$ cat src/rtl/rs_chien_forney_eval.sv
// -----------------------------------------------------------------------------
// rs_chien_forney_eval
// Sequential Chien search plus Forney error evaluator for Reed-Solomon codes
// over GF(2^4). One Lambda/Omega pair is loaded per codeword; one error value
// is then streamed per codeword position, highest position (first received
// symbol) first, with ready/valid backpressure and a decode-failure verdict
// on the final beat.
//
// Ports:
//   CLK        : clock, all state changes on the rising edge
//   RESET      : synchronous active-high reset
//   START      : load request, accepted only while READY=1
//   LAMBDA     : error locator, Lambda_i at [4i+3:4i], Lambda_0 in the LSBs
//   OMEGA      : error evaluator, Omega_i at [4i+3:4i]
//   READY      : idle, START will be accepted
//   OUT_VALID  : an output beat is present
//   OUT_READY  : downstream accepts the current beat
//   ERR_VALUE  : error magnitude for the current position (0 if no error)
//   ERR_FLAG   : current position is an error location
//   OUT_LAST   : final beat (position 0)
//   NUM_ERRORS : number of roots found, non-zero only on the OUT_LAST beat
//   FAIL       : uncorrectable verdict, only on the OUT_LAST beat
// -----------------------------------------------------------------------------
module rs_chien_forney_eval #(
  parameter int         T         = 2,
  parameter int         N         = 15,
  parameter logic [4:0] PRIM_POLY = 5'h13,
  parameter int         CNT_W     = 4
) (
  input  logic               CLK,
  input  logic               RESET,
  input  logic               START,
  input  logic [4*(T+1)-1:0] LAMBDA,
  input  logic [4*T-1:0]     OMEGA,
  output logic               READY,
  output logic               OUT_VALID,
  input  logic               OUT_READY,
  output logic [3:0]         ERR_VALUE,
  output logic               ERR_FLAG,
  output logic               OUT_LAST,
  output logic [CNT_W-1:0]   NUM_ERRORS,
  output logic               FAIL
);

  typedef enum logic [1:0] {
    IDLE  = 2'd0,
    SCAN  = 2'd1,
    DRAIN = 2'd2
  } state_t;

  // GF(16) multiply, shift-and-add reduced by PRIM_POLY.
  function automatic logic [3:0] gf_mul(input logic [3:0] a, input logic [3:0] b);
    logic [3:0] acc;
    logic [3:0] sh;
    acc = 4'h0;
    sh  = a;
    for (int i = 0; i < 4; i++) begin
      acc = acc ^ (b[i] ? sh : 4'h0);
      sh  = sh[3] ? ({sh[2:0], 1'b0} ^ PRIM_POLY[3:0]) : {sh[2:0], 1'b0};
    end
    return acc;
  endfunction

  // alpha^e with alpha = x; exponent taken mod 15 (multiplicative order).
  function automatic logic [3:0] gf_alpha_pow(input int e);
    logic [3:0] r;
    int         em;
    r  = 4'h1;
    em = e % 15;
    for (int i = 0; i < 14; i++) begin
      r = (i < em) ? gf_mul(r, 4'h2) : r;
    end
    return r;
  endfunction

  // Inverse as a^14 = a^2 * a^4 * a^8; a=0 naturally yields 0.
  function automatic logic [3:0] gf_inv(input logic [3:0] a);
    logic [3:0] a2;
    logic [3:0] a4;
    logic [3:0] a8;
    a2 = gf_mul(a, a);
    a4 = gf_mul(a2, a2);
    a8 = gf_mul(a4, a4);
    return gf_mul(gf_mul(a2, a4), a8);
  endfunction

  state_t           state_r;
  state_t           state_nxt_s;

  logic [3:0]       lam_r      [0:T];
  logic [3:0]       omg_r      [0:T-1];
  logic [3:0]       lam_load_s [0:T];
  logic [3:0]       omg_load_s [0:T-1];
  logic [3:0]       lam_step_s [0:T];
  logic [3:0]       omg_step_s [0:T-1];

  logic [CNT_W-1:0] k_r;
  logic [CNT_W-1:0] cnt_r;
  logic [CNT_W-1:0] deg_r;
  logic             latch_r;
  logic             lam0_zero_r;

  logic             ready_r;
  logic             out_valid_r;
  logic [3:0]       err_value_r;
  logic             err_flag_r;
  logic             out_last_r;
  logic [CNT_W-1:0] num_r;
  logic             fail_r;

  logic [CNT_W-1:0] deg_s;
  logic [3:0]       l_s;
  logic [3:0]       d_s;
  logic [3:0]       w_s;
  logic             flag_s;
  logic             root_fail_s;
  logic [3:0]       val_s;
  logic [CNT_W-1:0] cnt_nxt_s;
  logic             last_s;
  logic             fail_s;
  logic             load_s;
  logic             xfer_s;

  // Coefficient load values (pre-scaled so beat 0 evaluates position N-1)
  // and the per-beat step (Lambda_i and Omega_i advance by alpha^i).
  always_comb begin
    for (int i = 0; i <= T; i++) begin
      lam_load_s[i] = gf_mul(LAMBDA[4*i +: 4], gf_alpha_pow(i * (16 - N)));
      lam_step_s[i] = gf_mul(lam_r[i], gf_alpha_pow(i));
    end
    for (int i = 0; i < T; i++) begin
      omg_load_s[i] = gf_mul(OMEGA[4*i +: 4], gf_alpha_pow(i * (16 - N)));
      omg_step_s[i] = gf_mul(omg_r[i], gf_alpha_pow(i));
    end
  end

  // Degree of the incoming Lambda: highest index with a nonzero coefficient.
  always_comb begin
    deg_s = {CNT_W{1'b0}};
    for (int i = 1; i <= T; i++) begin
      deg_s = (LAMBDA[4*i +: 4] != 4'h0) ? CNT_W'(i) : deg_s;
    end
  end

  // Evaluate Lambda, its odd part (x * Lambda'(x)) and Omega at this beat.
  always_comb begin
    l_s = 4'h0;
    d_s = 4'h0;
    w_s = 4'h0;
    for (int i = 0; i <= T; i++) begin
      l_s = l_s ^ lam_r[i];
      d_s = d_s ^ (((i % 2) == 1) ? lam_r[i] : 4'h0);
    end
    for (int i = 0; i < T; i++) begin
      w_s = w_s ^ omg_r[i];
    end
  end

  // Forney value, root accounting and final verdict for the beat being formed.
  always_comb begin
    flag_s      = (l_s == 4'h0);
    root_fail_s = flag_s && (d_s == 4'h0);
    if (flag_s && !root_fail_s) begin
      val_s = gf_mul(w_s, gf_inv(d_s));
    end else begin
      val_s = 4'h0;
    end
    cnt_nxt_s = cnt_r + {{(CNT_W-1){1'b0}}, flag_s};
    last_s    = (k_r == CNT_W'(N - 1));
    fail_s    = lam0_zero_r | latch_r | root_fail_s | (cnt_nxt_s != deg_r);
    // A new beat may be formed when the output slot is empty or draining now.
    load_s    = (state_r == SCAN) && (!out_valid_r || OUT_READY);
    xfer_s    = out_valid_r && OUT_READY;
  end

  // FSM state register.
  always_ff @(posedge CLK) begin
    if (RESET) begin
      state_r <= IDLE;
    end else begin
      state_r <= state_nxt_s;
    end
  end

  // FSM next-state logic; DRAIN is entered as the last beat is formed.
  always_comb begin
    state_nxt_s = state_r;
    case (state_r)
      IDLE:    state_nxt_s = START ? SCAN : IDLE;
      SCAN:    state_nxt_s = (load_s && last_s) ? DRAIN : SCAN;
      DRAIN:   state_nxt_s = xfer_s ? IDLE : DRAIN;
      default: state_nxt_s = IDLE;
    endcase
  end

  // Datapath: coefficient registers, counters and the registered output beat.
  always_ff @(posedge CLK) begin
    if (RESET) begin
      for (int i = 0; i <= T; i++) lam_r[i] <= 4'h0;
      for (int i = 0; i < T; i++)  omg_r[i] <= 4'h0;
      k_r         <= {CNT_W{1'b0}};
      cnt_r       <= {CNT_W{1'b0}};
      deg_r       <= {CNT_W{1'b0}};
      latch_r     <= 1'b0;
      lam0_zero_r <= 1'b0;
      ready_r     <= 1'b1;
      out_valid_r <= 1'b0;
      err_value_r <= 4'h0;
      err_flag_r  <= 1'b0;
      out_last_r  <= 1'b0;
      num_r       <= {CNT_W{1'b0}};
      fail_r      <= 1'b0;
    end else begin
      case (state_r)
        IDLE: begin
          if (START) begin
            for (int i = 0; i <= T; i++) lam_r[i] <= lam_load_s[i];
            for (int i = 0; i < T; i++)  omg_r[i] <= omg_load_s[i];
            k_r         <= {CNT_W{1'b0}};
            cnt_r       <= {CNT_W{1'b0}};
            latch_r     <= 1'b0;
            deg_r       <= deg_s;
            lam0_zero_r <= (LAMBDA[3:0] == 4'h0);
            ready_r     <= 1'b0;
          end
        end
        SCAN: begin
          if (load_s) begin
            for (int i = 0; i <= T; i++) lam_r[i] <= lam_step_s[i];
            for (int i = 0; i < T; i++)  omg_r[i] <= omg_step_s[i];
            k_r         <= k_r + {{(CNT_W-1){1'b0}}, 1'b1};
            cnt_r       <= cnt_nxt_s;
            latch_r     <= latch_r | root_fail_s;
            out_valid_r <= 1'b1;
            err_value_r <= val_s;
            err_flag_r  <= flag_s;
            out_last_r  <= last_s;
            num_r       <= last_s ? cnt_nxt_s : {CNT_W{1'b0}};
            fail_r      <= last_s ? fail_s : 1'b0;
          end
        end
        DRAIN: begin
          if (xfer_s) begin
            out_valid_r <= 1'b0;
            err_value_r <= 4'h0;
            err_flag_r  <= 1'b0;
            out_last_r  <= 1'b0;
            num_r       <= {CNT_W{1'b0}};
            fail_r      <= 1'b0;
            ready_r     <= 1'b1;
          end
        end
        default: begin
          out_valid_r <= 1'b0;
          ready_r     <= 1'b1;
        end
      endcase
    end
  end

  assign READY      = ready_r;
  assign OUT_VALID  = out_valid_r;
  assign ERR_VALUE  = err_value_r;
  assign ERR_FLAG   = err_flag_r;
  assign OUT_LAST   = out_last_r;
  assign NUM_ERRORS = num_r;
  assign FAIL       = fail_r;

endmodule

$ cat config.mk
export PLATFORM = ihp-sg13g2
export DESIGN_NAME = rs_chien_forney_eval
export DESIGN_NICKNAME = d
export VERILOG_FILES = /design/src/rtl/rs_chien_forney_eval.sv
export SDC_FILE = /design/constraint.sdc
export NUM_CORES = 1
export LEC_CHECK = 0
export ABC_CLOCK_PERIOD_IN_PS = 1300
export BUFFER_PORTS_ARGS = -buffer_cell sg13g2_buf_2
export CAP_MARGIN = 30
export CORE_MARGIN = 22
export CORE_UTILIZATION = 25
export DETAILED_ROUTE_END_ITERATION = 12
export PLACE_DENSITY = 0.39
export SYNTH_ARGS = -nofsm -noshare
export SYNTH_HDL_FRONTEND = slang
export SYNTH_SLANG_ARGS = --single-unit
$ cat constraint.sdc
create_clock -name CLK -period 1.3 [get_ports CLK]
set_input_delay 0.195 -clock CLK [delete_from_list [all_inputs] [get_ports CLK]]
set_output_delay 0.195 -clock CLK [all_outputs]
set_load 0.02 [all_outputs]
==> flow_summary.yaml, run 1 <==
clock_network:
  clock-sinks: 47
  root_buffer: "buf_8"
  cts_made_buffers: 9
  clock_latency_ps: 180
  cts_tree: "built"
  htreeDepth: 3
  clock_path_buffers: 2
  clk_pin_slew_worst_paths_ps: 30
status:
  status: "complete, but fails checks"
  violations: "setup timing"
layout:
  fill_cells: 1605
  multi_input_area_mm2: 0.003181
  synthToLayoutAreaGrowth_pct: 27.86
  antenna_cells: 0
  seq_area_mm2: 0.002313
  nets: 584
  drive_gt1_share_pct: 17.35
grt:
  grt_pass1_vias: 3216
  antenna_found_initial: 0
  overflow: 0
  grt_usage_pct: 4.777
  grt_max_degree: 9
  grt_pass1_wl_um: 21100
critical_path:
  r2r_end: "FAIL"
  critical_path.slowest_cell: "dfrbpq_1"
  rrSetupSlack_ps: -70
  crit_chain: "xnor2_1 > xnor2_1 > nor4_2 > buf_8 > nand3_1 > xor2_1 > and4_1 > a221oi_1"
  crit_fanout: 5
  rr_startpoint: "lam_r[0][11]"
  cpPeakStageDelay_ps: 190
  crit_required_ps: 1350
  startpoint_type: "flop"
  crit_top_cell: "xnor2_1"
  end_kind: "flop"
  cp.arrival_ps: 1420
  critical_path_class: "flop to flop"
  reg2regPathDepth: 8
power_and_ir_drop:
  power.density_mw_per_mm2: 515.7
  power_w: 0.003813
  power_leakage_nw: 985.9
  ir_drop_v: 0.008182
min_path:
  holdCritStartpoint: "OMEGA[2]"
  holdPathStages: 3
  min_to: "omg_r[0][2]"
  hp-class: "input pin to flop"
placed_design:
  port-buffer-count: 36
  gp_congestion: 0.5159
  hpwl_um: 10710
synthesis:
  synth_comb_area_leader: "simple AND/OR/NAND/NOR gates"
  synth-seq-area-share_pct: 39.82
  yosysTopAreaCell: "dfrbpq_1"
  synth_cells: 388
  syn_area_per_cell_um2: 14.90
  yosysWarnings: 1
  synth_area_mm2: 0.005782
  synthSimpleGateAreaFrac_pct: 24.45
  synth_compound_area_share_pct: 15.99
  synth-main-ff-cell: "dfrbpq_1"
  synth_mux_area_share_pct: 1.569
  yosys_register_bits: 47
  synth_top_area_share_pct: 39.82
  synth_xor_area_share_pct: 12.05
  ys_types: 34
  synth_area_leaders: "dfrbpq_1 (40%), xnor2_1 (7.3%), nand2_1 (6.3%), a21oi_1 (6.0%), xor2_1 (4.8%)"
timing:
  tns_ps: -244.3
  hold_viol: 0
  slew_headroom_pct: 89.90
  finalCritPeriodShare_pct: 105.6
  setup_viol: 6
  min_period_ps: 1373
  holdWs_ps: 189.1
  rsz0062_at_grt: "true"
  drv_slew: 0
  clock_skew_ps: 2.545
  fmax_mhz: 728.4
  worst_slew_pin_slew_ps: 253.3
  setup_ws_ps: -72.88
  drv_fanout: 0
routing:
  metal4RoutedLength_um: 106
  metal3_wirelength_um: 5781
  wl_metal2_um: 7411
  num_vias: 3081
  drt_first_pass_iters: 4
  drtAntennaViolNets: 0
  drtIter0Drc: 92
  drcViolationCount: 0
  wire_per_inst_um: 23.55
  drt-total-wl_um: 13300
  vias_per_cell: 5.453
floorplan:
  die-area_mm2: 0.03845
  die_w_um: 196.1
  tap_cells: 0
  io_pins: 37
  placementRows: 40
  die_h_um: 196.1
  fp.coreArea_mm2: 0.02293
  start_util_pct: 25.21
flow_run:
  maxCapViolations: 0
-- cells by family after synthesis --
| group | after synthesis |
|---|---|
| flip-flops | 47 |
| AND/OR/NAND/NOR | 162 |
| buffers and inverters | 34 |
| multiplexers | 5 |
| other | 1 |
| XOR/XNOR | 48 |
| AO/OA/AOI/OAI | 91 |
-- stage by stage --
stage	instance area (um^2)	std cells	utilization [%]	worst slack [ps]
final	7394	565	32.24	-72.88
after global routing	7394	565	32.24	-152.4
after CTS	7317	560	31.91	-93.52
after detailed placement	6958	539	30.34	-163.0
after global placement	6958	539	30.34	-183.2
after floorplan	6118	434	-	-72.34
-- power by group --
| part | switching, W | internal [W] | total (W) |
|---|---|---|---|
| sequential | 0.0000405 | 0.00204 | 0.00208 |
| combinational | 0.000412 | 0.000363 | 0.000775 |
| clock | 0.000395 | 0.000563 | 0.000959 |
| total | 0.000847 | 0.00297 | 0.00381 |
-- how the worst max path moves through the flow --
stage | startpoint | cells after the start | end
floorplan | lam_r[0][4] | 7 | FAIL
global placement | omg_r[0][6] | 7 | ERR_VALUE[2]
detailed placement | omg_r[0][6] | 7 | ERR_VALUE[2]
CTS | omg_r[0][2] | 7 | ERR_VALUE[2]
global route | lam_r[0][10] | 8 | FAIL
finish | lam_r[0][11] | 8 | FAIL
-- area by class of cell --
class	instances	share of cell area, %
timing repair buffer	142	17.01
clock buffer	15	3.460
clock inverter	1	0.07362
multi-input combinational	306	43.02
sequential	47	31.29
tie	47	4.613
inverter	7	0.5399
-- state kept, by name, summed over array words and instances, names as in the netlist --
name         flops
ERR_VALUE        4
ERR_FLAG         1
NUM_ERRORS       4
FAIL             1
latch_r          1
omg_r            8
OUT_LAST         1
lam0_zero_r      1
READY            1
k_r              4
state_r          2
deg_r            2
OUT_VALID        1
lam_r           12
cnt_r            4
-- placed cells by master (no fill, tap or decap), drive strengths merged, types with 11 or more instances in the layout --
master and n:
nor2 31, nand3 16, dfrbpq 47, xnor2 29, buf 157, xor2 19
nand2 51, nand2b 14, o21ai 20, tiehi 47, a21oi 38, a22oi 21
nor3 11
-- per-layer routing --
layer   GRT usage (%)  vias up  part of all wire (%)
Metal3          7.611       39                    43
Metal4              0        2                  0.80
Metal1              -     1700                     -
Metal2          11.98     1340                    56
Metal5              0        -                 0.023
-- timing repair --
item	4_1_cts	5_1_grt
endpoints found under the setup margin	11	15
resized for setup	14	7
setup buffers	5	5
pin swaps	11	12
endpoints found under the hold margin	0	0
hold buffers	0	0
-- synthesized netlist by cell type, drive strengths merged (5+ instances only) --
cell type   n
nand2      51
xnor2      29
xor2       19
nor2       31
nand3      16
nor4        9
a21oi      38
dfrbpq     47
a221oi     10
inv         7
nand4       6
nor2b       5
o21ai      20
nor3       11
nand2b     14
and2        6
a22oi      21
buf        27
mux2        5
-- worst max-delay path: cells and delay by family, from the launching register on --
| family | cells | cell delay, ps |
|---|---|---|
| flip-flops | 1 | 190 |
| AO/OA/AOI/OAI | 1 | 60 |
| AND/OR/NAND/NOR | 3 | 450 |
| buffers and inverters | 1 | 130 |
| XOR/XNOR | 3 | 410 |
Power figures use the tool's default switching activity.
==> run 2, diff against run 1 <==
- BUFFER_PORTS_ARGS: -buffer_cell sg13g2_buf_2 -> unset
- DONT_BUFFER_PORTS: unset -> 1
- PLACE_DENSITY: 0.39 -> 0.37
==> run 2 against run 1 <==
Compared with the run above: the run still ends with setup timing unresolved; worst hold slack worse by 120 ps; cell area is 4.4% lower; combinational power is 5.9% lower; clock skew is 1.8 ps higher; clock power is 0.9% higher; largest power group unchanged.
==> flow_summary.yaml, run 2 (synthesis results as in run 1) <==
layout:
  final_util_pct: 30.81
  top_regs: "lam_r (12), omg_r (8)"
  final_common_cell: "buf_1"
  largest_register: "lam_r"
  antenna_cells: 0
  final_cell_mix: "buf_1 (76), nand2_1 (48), tiehi (47), dfrbpq_1 (42), a21oi_1 (38)"
  fin_area_mm2: 0.007065
  nets: 549
  drive_gt1_share_pct: 12.08
  largest_reg_flops: 12
  fill_cells: 1607
  synthToLayoutAreaGrowth_pct: 22.18
critical_path:
  rr_startpoint: "lam_r[0][4]"
  cp.arrival_ps: 1420
  crit_chain: "xnor2_1 > xnor2_1 > nor4_2 > buf_8 > nand3_1 > xor2_1 > buf_1 > o21ai_1 > and2_1"
  crit_family: "simple AND/OR/NAND/NOR gates"
  end_kind: "flop"
  crit_fanout: 6
  crit_top_cell: "xnor2_1"
  crit_required_ps: 1370
  critical_path_class: "flop to flop"
  critPathBufInv: 2
  startpoint_type: "flop"
  cpPeakStageDelay_ps: 200
  crit_start: "lam_r[0][4]"
  critical_path.slowest_cell: "dfrbpq_2"
routing:
  drtAntennaViolNets: 0
  drt-total-wl_um: 13590
  vias_per_cell: 5.806
  drt_first_pass_iters: 4
  wire_per_inst_um: 25.63
  drtIter0Drc: 94
  drcViolationCount: 0
  num_vias: 3077
status:
  violations: "setup timing"
  status: "complete, but fails checks"
power_and_ir_drop:
  power.density_mw_per_mm2: 534.6
  power_leakage_nw: 1006
  ir_drop_v: 0.005629
floorplan:
  io_pins: 37
  placementRows: 40
  start_util_pct: 25.21
  die_h_um: 196.1
  tap_cells: 0
  die-area_mm2: 0.03845
  fp.coreArea_mm2: 0.02293
  die_w_um: 196.1
timing:
  clock_skew_ps: 4.327
  drv_slew: 0
  finalCritPeriodShare_pct: 104.2
  min_period_ps: 1355
  setup_ws_ps: -54.65
  rsz0062_at_grt: "true"
  worst_slew_pin_slew_ps: 358.1
  drv_fanout: 0
  fmax_mhz: 738.2
  setup_viol: 5
  hold_viol: 0
  slew_headroom_pct: 85.72
placed_design:
  place_area_mm2: 0.006633
  hpwl_um: 10740
  port-buffer-count: 0
  gp_congestion: 0.5006
grt:
  grt_pass1_wl_um: 21000
  overflow: 0
  grt_pass1_vias: 3151
  grt_max_degree: 42
  grt_usage_pct: 4.886
  antenna_found_initial: 0
min_path:
  holdCritStartpoint: "RESET"
  hp-class: "input pin to flop"
clock_network:
  cts_made_buffers: 9
  htreeDepth: 3
  root_buffer: "buf_8"
  clock-sinks: 47
  cts_hold_buf: 0
  clk_pin_slew_worst_paths_ps: 30
  clock_latency_ps: 180
  clock_path_buffers: 2
  cts_tree: "built"
flow_run:
  maxCapViolations: 0
## run 2: cell types whose count changed in the layout (fill, tap and decap cells not counted), moves of 2 or more
cell	change
nor3_1	+2
nand2_2	-2
buf_1	-4
nand2_1	+2
buf_2	-30
nor3_2	-2
buf_4	-2
## run 2: what timing repair did
item / CTS / global route
endpoints found under the hold margin: 0 / 0
setup buffers: 7 / 6
resized for setup: 11 / 11
setup endpoints to repair: 8 / 15
pin swaps: 12 / 8
## run 2: metal layers
metal | GRT usage (%) | up-vias | routed length (um)
Metal1 | - | 1634 | -
Metal2 | 12.13 | 1398 | 7316
Metal3 | 7.772 | 45 | 6009
Metal4 | 0.1386 | 0 | 260
Metal5 | 0 | - | 0
## run 2: worst paths after layout
check                 to  slack [ps]  depth (start not counted)
max             cnt_r[2]         -50                          9
max reg2reg     cnt_r[2]         -50                          9
min reg2reg  lam0_zero_r         310                          2
min             deg_r[0]          70                          1
## run 2: layout make-up
type | count | area, um^2 | area share [%]
clock buffers | 15 | 255.8 | 3.621
tie cells | 47 | 341.1 | 4.828
multi-input cells | 306 | 3161 | 44.74
inverters | 7 | 39.92 | 0.5650
flip-flops and latches | 47 | 2312 | 32.72
clock inverters | 1 | 5.443 | 0.07704
repair buffers | 107 | 950.7 | 13.46
## run 2: through the flow
| stage | TNS (ps) | hold slack (ps) | worst slack [ps] | cells | total power (W) |
|---|---|---|---|---|---|
| floorplan | -289.4 | 274.0 | -72.34 | 434 | 0.002548 |
| global route | -1230 | 84.59 | -183.0 | 530 | 0.003958 |
| CTS | -375.5 | 80.82 | -84.07 | 525 | 0.003807 |
| detailed placement | -390.3 | 287.6 | -77.23 | 502 | 0.002787 |
| finish | -195.2 | 68.49 | -54.65 | 530 | 0.003777 |
| global placement | -487.8 | 282.2 | -105.1 | 502 | 0.002791 |
## run 2: report_power, final
group | total [W] | switching [W] | internal (W)
Combinational | 0.000729 | 0.000385 | 0.000343
Clock | 0.000968 | 0.000404 | 0.000563
Sequential | 0.00208 | 0.0000415 | 0.00204
